[config.mk]
export PLATFORM = asap7
export DESIGN_NAME = sigma_delta_cic_decimator
export DESIGN_NICKNAME = d
export VERILOG_FILES = /design/src/rtl/sigma_delta_cic_decimator.sv
export SDC_FILE = /design/constraint.sdc
export NUM_CORES = 1
export LEC_CHECK = 0
export BUFFER_PORTS_ARGS = -buffer_cell BUFx2_ASAP7_75t_R
export CAP_MARGIN = 0
export CORE_ASPECT_RATIO = 0.5
export CORE_MARGIN = 0.75
export CORE_UTILIZATION = 58
export CORNER = BC
export CTS_CLUSTER_SIZE = 10
export DETAILED_ROUTE_END_ITERATION = 10
export PLACE_DENSITY_LB_ADDON = 0.3
export SETUP_SLACK_MARGIN = 30.0
export SLEW_MARGIN = 20
export SYNTH_ARGS = -nofsm -noshare
export SYNTH_HDL_FRONTEND = slang
export SYNTH_SLANG_ARGS = --single-unit
export TNS_END_PERCENT = 50
[constraint.sdc]
# times in ps, capacitances in fF
create_clock -name aclk -period 940 [get_ports aclk]
set_input_delay 141 -clock aclk [delete_from_list [all_inputs] [get_ports aclk]]
set_output_delay 141 -clock aclk [all_outputs]
set_load 0.5 [all_outputs]
[src/rtl/sigma_delta_cic_decimator.sv]
// Third-order CIC decimator for a 1-bit sigma-delta stream.
// Single-entry output register with valid/ready and a sticky overrun flag.
module sigma_delta_cic_decimator #(
    parameter int R_LOG2   = 6,
    parameter int N_STAGES = 3,
    parameter int OUT_W    = 16
) (
    input  logic             aclk,
    input  logic             aresetn,
    input  logic             i_enable,
    input  logic             i_bit,
    input  logic             i_bit_valid,
    output logic [OUT_W-1:0] o_sample,
    output logic             o_valid,
    input  logic             i_ready,
    output logic             o_overrun,
    input  logic             i_clr_overrun
);

    localparam int ACC_W = 3 * R_LOG2 + 2;

    logic [ACC_W-1:0]  integ     [N_STAGES];
    logic [ACC_W-1:0]  integ_nxt [N_STAGES];
    logic [ACC_W-1:0]  dly       [N_STAGES];
    logic [ACC_W-1:0]  comb      [N_STAGES];
    logic [ACC_W-1:0]  x;
    logic [R_LOG2-1:0] cnt;
    logic [OUT_W-1:0]  samp_nxt;
    logic              accept;
    logic              dec_pt;
    logic              blocked;

    assign accept  = i_enable & i_bit_valid;
    assign dec_pt  = accept & (&cnt);
    assign blocked = o_valid & ~i_ready;
    assign x = i_bit ? {{(ACC_W-1){1'b0}}, 1'b1} : {ACC_W{1'b1}};

    // Integrators cascade within the cycle; combs see the updated last stage.
    always_comb begin
        for (int k = 0; k < N_STAGES; k++) begin
            integ_nxt[k] = '0;
            comb[k]      = '0;
        end
        integ_nxt[0] = integ[0] + x;
        for (int k = 1; k < N_STAGES; k++)
            integ_nxt[k] = integ[k] + integ_nxt[k-1];
        comb[0] = integ_nxt[N_STAGES-1] - dly[0];
        for (int k = 1; k < N_STAGES; k++)
            comb[k] = comb[k-1] - dly[k];
    end

    generate
        if (OUT_W <= ACC_W) begin : g_trunc
            assign samp_nxt = comb[N_STAGES-1][ACC_W-1 -: OUT_W];
        end else begin : g_align
            assign samp_nxt = {comb[N_STAGES-1], {(OUT_W-ACC_W){1'b0}}};
        end
    endgenerate

    always_ff @(posedge aclk or negedge aresetn) begin
        if (!aresetn) begin
            for (int k = 0; k < N_STAGES; k++) begin
                integ[k] <= '0;
                dly[k]   <= '0;
            end
            cnt <= '0;
        end else if (!i_enable) begin
            for (int k = 0; k < N_STAGES; k++) begin
                integ[k] <= '0;
                dly[k]   <= '0;
            end
            cnt <= '0;
        end else if (accept) begin
            for (int k = 0; k < N_STAGES; k++)
                integ[k] <= integ_nxt[k];
            cnt <= cnt + 1'b1;
            if (dec_pt) begin
                dly[0] <= integ_nxt[N_STAGES-1];
                for (int k = 1; k < N_STAGES; k++)
                    dly[k] <= comb[k-1];
            end
        end
    end

    always_ff @(posedge aclk or negedge aresetn) begin
        if (!aresetn) begin
            o_sample <= '0;
            o_valid  <= 1'b0;
        end else if (!i_enable) begin
            o_valid <= 1'b0;
        end else if (dec_pt && !blocked) begin
            o_sample <= samp_nxt;
            o_valid  <= 1'b1;
        end else if (o_valid && i_ready) begin
            o_valid <= 1'b0;
        end
    end

    // A dropped sample wins over a same-cycle clear request.
    always_ff @(posedge aclk or negedge aresetn) begin
        if (!aresetn)
            o_overrun <= 1'b0;
        else if (i_enable && dec_pt && blocked)
            o_overrun <= 1'b1;
        else if (i_clr_overrun)
            o_overrun <= 1'b0;
    end

endmodule
==> flow_summary.json, run 1 <==
{
  "run_status": "completed",
  "clk_pin_slew_ps": 16,
  "clkSinkCount": 144,
  "clock-skew-final_ps": 6.838,
  "worstSetupPathType": "primary input to flip-flop",
  "final-setup-viol-count": 0,
  "synth_area_per_cell_um2": 0.1334,
  "grt_pass1_vias": 12990,
  "power.leakage_nw": 132.2,
  "grt_first_pass_wirelength_mm": 6.334,
  "power_per_cell_area_mw_per_mm2": 9692,
  "postRouteWirelength_mm": 3.963,
  "post-route-min-period_ps": 890.4,
  "dieWidth_um": 27.75,
  "n_antenna_cell": 0,
  "worstMarginPinSlew_ps": 248.1,
  "setup-tns-final_ps": 0,
  "synth_seq_cells": 144,
  "fp.coreArea_um2": 339.4,
  "most_instantiated_library_cell_after_synthesis": "DFFASRHQNx1_ASAP7_75t_R",
  "worst-path-max-fanout": 3,
  "fmaxAchievable_ghz": 1.123,
  "syn_to_final_growth_pct": 8.436,
  "synthDistinctLibCells": 52,
  "synthesis.area_um2": 199.8,
  "total_non_filler_cell_area_in_the_finished_layout_um2": 216.6,
  "critical_path_start_type": "primary input",
  "worst_case_clock_buffer_depth": 2,
  "numPortBuffers": 24,
  "ys_warn_count": 1,
  "drive_gt1_share_pct": 35.20,
  "yosys_most_used_dff": "DFFASRHQNx1_ASAP7_75t_R",
  "grt_usage_pct": 11.73,
  "worstSetupEndpointType": "flip-flop",
  "wl_per_cell_um": 2.226,
  "syn_inst": 1498,
  "synth.yosys.seq_area_share_pct": 27.32,
  "hpwlAfterDp_mm": 2.832,
  "fin_hold_ws_ps": 47.27,
  "die-area_um2": 405.8,
  "slowest_delay_ps": 52,
  "timing.final.hold_violations": 0,
  "synth_largest_area_cell": "DFFASRHQNx1_ASAP7_75t_R",
  "worst_ep_arrival_ps": 933,
  "crit_slowest_cell": "FAx1_ASAP7_75t_R",
  "start_util_pct": 58.86,
  "initialDrtViolationCount": 407,
  "max-slew-margin-rel_pct": 22.46,
  "cts_inserted_buffers": 17,
  "timing_max_transition_violations_final": 0,
  "cts_hold_buf": 0,
  "postPlaceCellArea_um2": 207.1,
  "via_count": 14910,
  "synth_top_cells_by_area": "DFFASRHQNx1_ASAP7_75t_R, XNOR2x2_ASAP7_75t_R, NAND2x1_ASAP7_75t_R",
  "portion_of_the_clock_cycle_consumed_by_the_worst_path_in_the_final_layout_pct": 94.72,
  "detail_route.first_pass.iterations": 5,
  "vias_per_cell": 8.375,
  "gp_routability_congestion": 0.5929,
  "htree_levels": 4,
  "grt_setup_unrepaired": "no",
  "crit_path_frequent_cell": "FAx1_ASAP7_75t_R",
  "rows": 48,
  "insertion_delay_ps": 63,
  "ys_async_sr_fraction_pct": 100.0,
  "design.portCount": 25,
  "yosysTopAreaCellShare_pct": 27.32,
  "finish.net_count": 1677,
  "ant_nets": 0,
  "tritoncts": "built",
  "hold_path_class": "flip-flop to flip-flop",
  "die_height_um": 14.62,
  "cts-root-buf": "BUFx8_ASAP7_75t_R",
  "drc_errors": 0,
  "gr-total-overflow": 0,
  "synth_common_cells": "DFFASRHQNx1_ASAP7_75t_R, INVx1_ASAP7_75t_R, NAND2x1_ASAP7_75t_R",
  "largest_net_degree_at_the_start_of_global_routing": 82,
  "max_cap_violations": 0,
  "ir_drop_mv": 6.068,
  "cp_data_required_time_ps": 983,
  "finish.utilization_pct": 63.83
}
==> worst max-delay path, delay by kind of cell <==
family	cells	cell delay, ps
AO/OA/AOI/OAI	6	134
XOR/XNOR	3	76
adder cells (fa/ha/maj)	15	414
buffers and inverters	8	126
AND/OR/NAND/NOR	2	34
==> final timing paths <==
kind                       startpoint           end  slack (ps)  cells after the start
min in group asynchronous     aresetn     integ[40]         107                      1
max                             i_bit  o_sample[15]          50                     34
max in group asynchronous     aresetn  o_sample[12]         675                      2
min reg2reg                    dly[4]        dly[4]          47                      2
min                            dly[4]        dly[4]          47                      2
max reg2reg                 integ[41]  o_sample[15]          72                     33
==> layout make-up <==
type	instances	area (µm²)
fill	1678	122.8
timing repair buffer	61	5.016
inverter	145	6.444
tie	144	6.299
clock buffer	20	5.847
clock inverter	12	2.362
multi-input combinational	1133	132.6
sequential	144	54.59
tap	121	3.528
==> logic make-up (layout without fill, tap and decap cells) <==
group	Yosys count	count (layout)	share of synthesized area, %
AND/OR/NAND/NOR	488	488	22.86
adder cells (fa/ha/maj)	65	65	5.145
XOR/XNOR	146	146	11.73
other	1	144	0.02189
AO/OA/AOI/OAI	434	434	26.59
buffers and inverters	220	238	6.320
flip-flops	144	144	27.32
==> flip-flops by register name, indices dropped and copies added, names as in the netlist <==
name	cells
cnt	6
dly	60
integ	60
o_overrun	1
o_sample	16
o_valid	1
==> cells in the final DEF (no fill, tap or decap), types with 9 or more instances in the layout <==
master,Yosys,final
AO211x2_ASAP7_75t_R,10,10
AO22x1_ASAP7_75t_R,9,9
INVx1_ASAP7_75t_R,143,142
AO221x1_ASAP7_75t_R,15,14
OA211x2_ASAP7_75t_R,86,86
DFFASRHQNx1_ASAP7_75t_R,144,144
NAND2x1_ASAP7_75t_R,140,140
XOR2x2_ASAP7_75t_R,27,27
BUFx3_ASAP7_75t_R,8,39
NOR2x1_ASAP7_75t_R,15,15
BUFx2_ASAP7_75t_R,60,23
AOI211x1_ASAP7_75t_R,11,11
AO31x2_ASAP7_75t_R,10,10
BUFx16f_ASAP7_75t_R,0,16
MAJx2_ASAP7_75t_R,41,41
OR3x1_ASAP7_75t_R,63,63
AND3x1_ASAP7_75t_R,85,85
AND4x1_ASAP7_75t_R,24,24
OR2x2_ASAP7_75t_R,26,26
OR4x1_ASAP7_75t_R,34,34
AO21x1_ASAP7_75t_R,117,116
NOR3x1_ASAP7_75t_R,14,14
AO32x1_ASAP7_75t_R,12,12
OA31x2_ASAP7_75t_R,19,19
AOI21x1_ASAP7_75t_R,23,23
FAx1_ASAP7_75t_R,24,24
AND2x2_ASAP7_75t_R,58,58
OAI21x1_ASAP7_75t_R,25,25
TIEHIx1_ASAP7_75t_R,1,144
XNOR2x2_ASAP7_75t_R,117,117
OA21x2_ASAP7_75t_R,60,60
==> repair_timing <==
item                       CTS  global route
setup buffers                2            13
gates resized for setup      0             2
setup endpoints to repair    4             3
pin swaps                    2            33
==> power by group <==
| part | total (mW) | switching [mW] | internal [mW] |
|---|---|---|---|
| Combinational | 1.58 | 0.784 | 0.794 |
| Clock | 0.316 | 0.127 | 0.189 |
| Sequential | 0.206 | 0.0303 | 0.176 |
==> metrics by stage <==
step	setup slack (ps)	cells	power, mW
after floorplan	-83.91	1641	1.599
after detailed placement	-68.87	1733	1.736
final	49.62	1780	2.100
after CTS	39.03	1767	2.059
after global routing	29.33	1780	2.161
after global placement	-58.77	1733	1.708
==> routing by layer <==
metal	track usage, %	routed length, µm	up-vias
M6	0	0	0
M2	30.43	1540	8423
M7	0	0	-
M5	1.511	38	0
M3	22.94	1925	992
M1	-	-	5449
M4	2.320	458	43
Power figures use the tool's default switching activity.
==> run 2: changes to the inputs <==
Settings changed: CORE_MARGIN 0.75 to 1.5.
==> run 2 against run 1 <==
  * Die area grew 16%
  * Sequential power is essentially flat
  * Register-to-register slack worse by 2 ps
  * Combinational power is essentially flat
  * Worst hold slack lost 0.65 ps
  * Clock skew fell by 1.2 ps
  * Via count decreased by 0.16%
  * Routed wire length decreased by 0.10%
  * Worst setup slack worse by 7.1 ps
==> flow_summary.json, run 2 (same netlist as run 1, synthesis figures left out) <==
{
  "run_status": "completed",
  "whs_endpoint": "dly[4]",
  "numPortBuffers": 24,
  "ir_drop_mv": 6.235,
  "timing_max_transition_violations_final": 0,
  "n_antenna_cell": 0,
  "clk_pin_slew_ps": 12,
  "postRouteWirelength_mm": 3.959,
  "wl_per_cell_um": 2.223,
  "clkSinkCount": 144,
  "fmaxAchievable_ghz": 1.114,
  "insertion_delay_ps": 62,
  "worst_case_clock_buffer_depth": 2,
  "start_util_pct": 58.86,
  "syn_to_final_growth_pct": 9.180,
  "detail_route.first_pass.iterations": 4,
  "timing.final.hold_violations": 0,
  "portion_of_the_clock_cycle_consumed_by_the_worst_path_in_the_final_layout_pct": 95.48,
  "slowest_delay_ps": 41,
  "postPlaceCellArea_um2": 206.9,
  "die-area_um2": 471.6,
  "cts_inserted_buffers": 17,
  "hold_path_class": "flip-flop to flip-flop",
  "grt_usage_pct": 9.932,
  "worst_ep_arrival_ps": 939,
  "grt_pass1_vias": 13160,
  "power_per_cell_area_mw_per_mm2": 9534,
  "worstMarginPinSlew_ps": 247.6,
  "min_from": "dly[4]",
  "cp_data_required_time_ps": 981,
  "max_cap_violations": 0,
  "cts-root-buf": "BUFx8_ASAP7_75t_R",
  "design.portCount": 25,
  "most-common-layout-cells": "DFFASRHQNx1_ASAP7_75t_R, TIEHIx1_ASAP7_75t_R, INVx1_ASAP7_75t_R",
  "initialDrtViolationCount": 406,
  "report.power.total_mw": 2.080,
  "num-fill-cells": 1631,
  "post-route-min-period_ps": 897.5,
  "power.leakage_nw": 132.8,
  "gr-total-overflow": 0,
  "cts_resized": 0,
  "setup-tns-final_ps": 0,
  "ant_nets": 0,
  "critical_path_start_type": "primary input",
  "rows": 48,
  "ff2ff_path_depth": 34,
  "reg.largest.list": "dly (60), integ (60), o_sample (16)",
  "tritoncts": "built",
  "total_non_filler_cell_area_in_the_finished_layout_um2": 218.1,
  "drc_errors": 0,
  "clock-skew-final_ps": 5.618,
  "worstSetupEndpointType": "flip-flop",
  "worst_hold_path.num_cells": 2,
  "worstSetupPathType": "primary input to flip-flop",
  "cts_hold_buf": 0,
  "crit_slowest_cell": "FAx1_ASAP7_75t_R",
  "max-slew-margin-rel_pct": 22.61,
  "worst-path-max-fanout": 4,
  "storage_cell_area_um2": 54.59,
  "critical_path.reg2reg.endpoint": "o_sample[15]",
  "finish.net_count": 1678,
  "gp_routability_congestion": 0.6026,
  "grt_first_pass_wirelength_mm": 6.384,
  "finish.utilization_pct": 64.27,
  "multiInputGateArea_um2": 132.5,
  "fp.coreArea_um2": 339.4,
  "ff2ff_setup_slack_ps": 70,
  "largest_net_degree_at_the_start_of_global_routing": 85,
  "timing.rr.start": "integ[41]",
  "grt_setup_unrepaired": "no",
  "die_height_um": 16.12,
  "crit_path_frequent_cell": "FAx1_ASAP7_75t_R",
  "hpwlAfterDp_mm": 2.788,
  "drive_gt1_share_pct": 35.18,
  "final-setup-viol-count": 0,
  "dieWidth_um": 29.25,
  "via_count": 14880,
  "htree_levels": 4,
  "vias_per_cell": 8.357
}
## run 2: worst max path at each step
stage / startpoint / end / slack (ps) / cells past startpoint
5_1_grt: i_bit / o_sample[15] / 27 / 35
3_5_place_dp: i_bit / o_sample[15] / -83 / 32
2_1_floorplan: i_bit / o_sample[15] / -84 / 35
3_3_place_gp: i_bit / o_sample[15] / -68 / 32
4_1_cts: i_bit / o_sample[15] / 38 / 32
6_report: i_bit / o_sample[15] / 42 / 35
## run 2: worst max-delay path: cells and delay by family
kind                       cells  cell delay [ps]
AOI/OAI and AO/OA             14              315
adders and majority gates      7              216
buffers and inverters          8              130
and+or+nand+nor                6              129
## run 2: power by group
part | internal, mW | switching (mW)
Sequential | 0.176 | 0.0306
Combinational | 0.781 | 0.779
Clock | 0.178 | 0.135
Total | 1.13 | 0.945
## run 2: repair_timing
item | in CTS | in global routing
setup buffers | 4 | 12
pin swaps | 4 | 20
endpoints found under the setup margin | 5 | 3
## run 2: layout make-up
| cell class | count | share of cell area, % |
|---|---|---|
| clock buffers | 17 | 2.433 |
| clock inverters | 15 | 1.771 |
| inverters | 145 | 2.954 |
| multi-input cells | 1133 | 60.76 |
| flip-flops and latches | 144 | 25.03 |
| well taps | 121 | 1.618 |
| tie cells | 144 | 2.888 |
| repair buffers | 62 | 2.547 |
## run 2: per-stage QoR
stage,setup slack (ps),hold WS (ps),cells
6_report,42.48,46.62,1781
2_1_floorplan,-83.91,44.57,1641
3_5_place_dp,-83.33,45.99,1731
4_1_cts,37.75,46.34,1767
3_3_place_gp,-67.57,45.75,1731
5_1_grt,26.57,48.14,1781
## run 2: layer usage
layer  global-route usage [%]  vias up  share of wire, %  wire [µm]
M1                          -     5452                 -          -
M2                      25.32     8364                39       1549
M3                      19.69     1015                49       1943
M4                      1.888       52                11        431
M5                      1.278        0              0.88         35
M6                          0        0                 0          0
M7                          0        -                 0          0
==> run 3: changes to the inputs <==
Settings changed: ABC_AREA from default to 1.
==> run 3 against run 2 <==
  * Worst hold slack worse by 8.9 ps
  * Worst setup slack better by 15 ps
  * Synthesized cell count is 3.9% higher
  * Routed wire length is 9.4% lower
  * Register-to-register slack better by 15 ps
  * Critical path type unchanged
  * Largest cell class unchanged
==> flow_summary.json, run 3 <==
{
  "run_status": "completed",
  "grt_usage_pct": 9.594,
  "ys_async_sr_fraction_pct": 100.0,
  "syn_to_final_growth_pct": 9.181,
  "crit_slowest_cell": "FAx1_ASAP7_75t_R",
  "cts_hold_buf": 0,
  "numPortBuffers": 24,
  "routed-wl-m3_mm": 1.738,
  "synth_common_cells": "INVx1_ASAP7_75t_R, NAND2x1_ASAP7_75t_R, NOR2x1_ASAP7_75t_R",
  "most_instantiated_library_cell_after_synthesis": "INVx1_ASAP7_75t_R",
  "synthDistinctLibCells": 40,
  "gr-total-overflow": 0,
  "vias_per_cell": 7.375,
  "gp_routability_congestion": 0.5752,
  "timing.final.hold_violations": 0,
  "cp_data_required_time_ps": 983,
  "clkSinkCount": 144,
  "slowest_delay_ps": 62,
  "worstSetupEndpointType": "flip-flop",
  "ys_warn_count": 1,
  "ant_nets": 0,
  "rows": 47,
  "postPlaceCellArea_um2": 205.7,
  "worst_ep_arrival_ps": 925,
  "portion_of_the_clock_cycle_consumed_by_the_worst_path_in_the_final_layout_pct": 93.84,
  "synth_largest_area_cell": "DFFASRHQNx1_ASAP7_75t_R",
  "worst_case_clock_buffer_depth": 2,
  "grt.m4_usage_pct": 1.802,
  "n_antenna_cell": 0,
  "max-slew-margin-rel_pct": 26.14,
  "tritoncts": "built",
  "dieWidth_um": 28.94,
  "postRouteWirelength_mm": 3.585,
  "post-route-min-period_ps": 882.1,
  "drc_errors": 0,
  "cts_inserted_buffers": 17,
  "worstSetupPathType": "primary input to flip-flop",
  "wl_per_cell_um": 1.925,
  "die-area_um2": 462.3,
  "synthesis.area_um2": 195.2,
  "hpwlAfterDp_mm": 2.734,
  "reg.largest.list": "dly (60), integ (60), o_sample (16)",
  "drive_gt1_share_pct": 15.60,
  "wl_m2_mm": 1.387,
  "syn_inst": 1557,
  "postCtsSetupRepairBufs": 2,
  "worst_hold_path.num_cells": 1,
  "htree_levels": 4,
  "cts-root-buf": "BUFx8_ASAP7_75t_R",
  "final-setup-viol-count": 0,
  "most-common-layout-cells": "INVx1_ASAP7_75t_R, NAND2x1_ASAP7_75t_R, NOR2x1_ASAP7_75t_R",
  "timing_max_transition_violations_final": 0,
  "worst-path-max-fanout": 3,
  "layout_commonest_cell": "INVx1_ASAP7_75t_R",
  "max_cap_violations": 0,
  "hold_path_class": "flip-flop to flip-flop",
  "synth.yosys.seq_area_share_pct": 27.97,
  "synth_seq_cells": 144,
  "grt.busiest_layer": "M2",
  "insertion_delay_ps": 63,
  "total_non_filler_cell_area_in_the_finished_layout_um2": 213.1,
  "yosysTopAreaCellShare_pct": 27.97,
  "design.portCount": 25,
  "largest_net_degree_at_the_start_of_global_routing": 92,
  "critical_path_start_type": "primary input",
  "yosys_most_used_dff": "DFFASRHQNx1_ASAP7_75t_R",
  "ff2ff_setup_slack_ps": 84,
  "via_count": 13730,
  "clk_pin_slew_ps": 11,
  "detail_route.first_pass.iterations": 4,
  "dp_cells": 1829,
  "post_layout_nonfiller_instances": 1862,
  "synth_top_cells_by_area": "DFFASRHQNx1_ASAP7_75t_R, AOI21x1_ASAP7_75t_R, OAI21x1_ASAP7_75t_R",
  "grt_setup_unrepaired": "no",
  "fp.coreArea_um2": 328.9,
  "ff2ff_path_depth": 35,
  "num-fill-cells": 1626,
  "initialDrtViolationCount": 297,
  "fmaxAchievable_ghz": 1.134,
  "groute.layer.m3.usage_pct": 18.61,
  "grt_first_pass_wirelength_mm": 6.010,
  "synth_area_per_cell_um2": 0.1254,
  "grt_pass1_vias": 12590,
  "cts_resized": 0,
  "start_util_pct": 59.34,
  "worstMarginPinSlew_ps": 236.4,
  "finish.net_count": 1763,
  "crit_path_frequent_cell": "FAx1_ASAP7_75t_R",
  "m4_length_um": 420,
  "grt_use_m2_pct": 24.84,
  "clock-skew-final_ps": 5.202,
  "die_height_um": 15.97
}
[run 3: changes by cell type after synthesis, moves of 80 or more]
cell / before / now
AND3x1_ASAP7_75t_R: 85 / 5
AO21x1_ASAP7_75t_R: 117 / 29
AOI21x1_ASAP7_75t_R: 23 / 158
INVx1_ASAP7_75t_R: 143 / 271
NOR2x1_ASAP7_75t_R: 15 / 187
OA211x2_ASAP7_75t_R: 86 / 1
OAI21x1_ASAP7_75t_R: 25 / 148
XNOR2x2_ASAP7_75t_R: 117 / 22
[run 3: cells by family (layout without fill, tap and decap cells)]
logic type	Yosys count	in the layout	synth area share [%]
flip-flops	144	144	27.97
other	1	144	0.02241
buffers and inverters	320	364	8.150
AND/OR/NAND/NOR	465	465	22.60
adder cells (fa/ha/maj)	33	33	3.115
XOR/XNOR	111	111	9.151
AO/OA/AOI/OAI	483	483	29.00
[run 3: layout make-up]
cell class                 instances  area, µm²  area share (%)
tie                              144      6.299           2.956
timing repair buffer              53      4.418           2.073
sequential                       144      54.59           25.62
inverter                         280      12.48           5.857
tap                              118      3.441           1.615
clock buffer                      21      6.124           2.874
multi-input combinational       1092      124.6           58.49
clock inverter                    10      1.108          0.5200
[run 3: critical path, delay by kind of cell]
kind,cells,cell delay [ps]
fa+ha+maj,16,498
simple gates,3,36
buf+inv,10,176
compound gates,6,66
[run 3: worst paths after layout]
check | from | to
max | i_bit | o_sample[15]
min | integ[37] | integ[37]
max reg2reg | integ[40] | o_sample[15]
min reg2reg | integ[37] | integ[37]
max in group asynchronous | aresetn | dly[25]
min in group asynchronous | aresetn | integ[56]
[run 3: stage by stage]
step	utilization, %	hold WS (ps)	worst slack, ps	setup TNS (ps)
3_5_place_dp	62.54	37.72	-33.03	-131.4
2_1_floorplan	-	36.31	-27.27	-92.08
6_report	64.79	37.69	57.94	0
5_1_grt	64.79	38.77	30.47	0
3_3_place_gp	62.54	37.14	-17.06	-64.29
4_1_cts	64.79	37.83	63.19	0
[run 3: routing by layer]
metal  part of all wire, %  vias up
M1                       -     5259
M2                      39     7618
M3                      48      822
M4                      12       33
M5                     1.1        0
M6                       0        0
M7                       0        -
Power of run 3 is left out: the tool's default activity adds up to more than one toggle a clock period on the data nets, which glitch-free logic cannot reach.
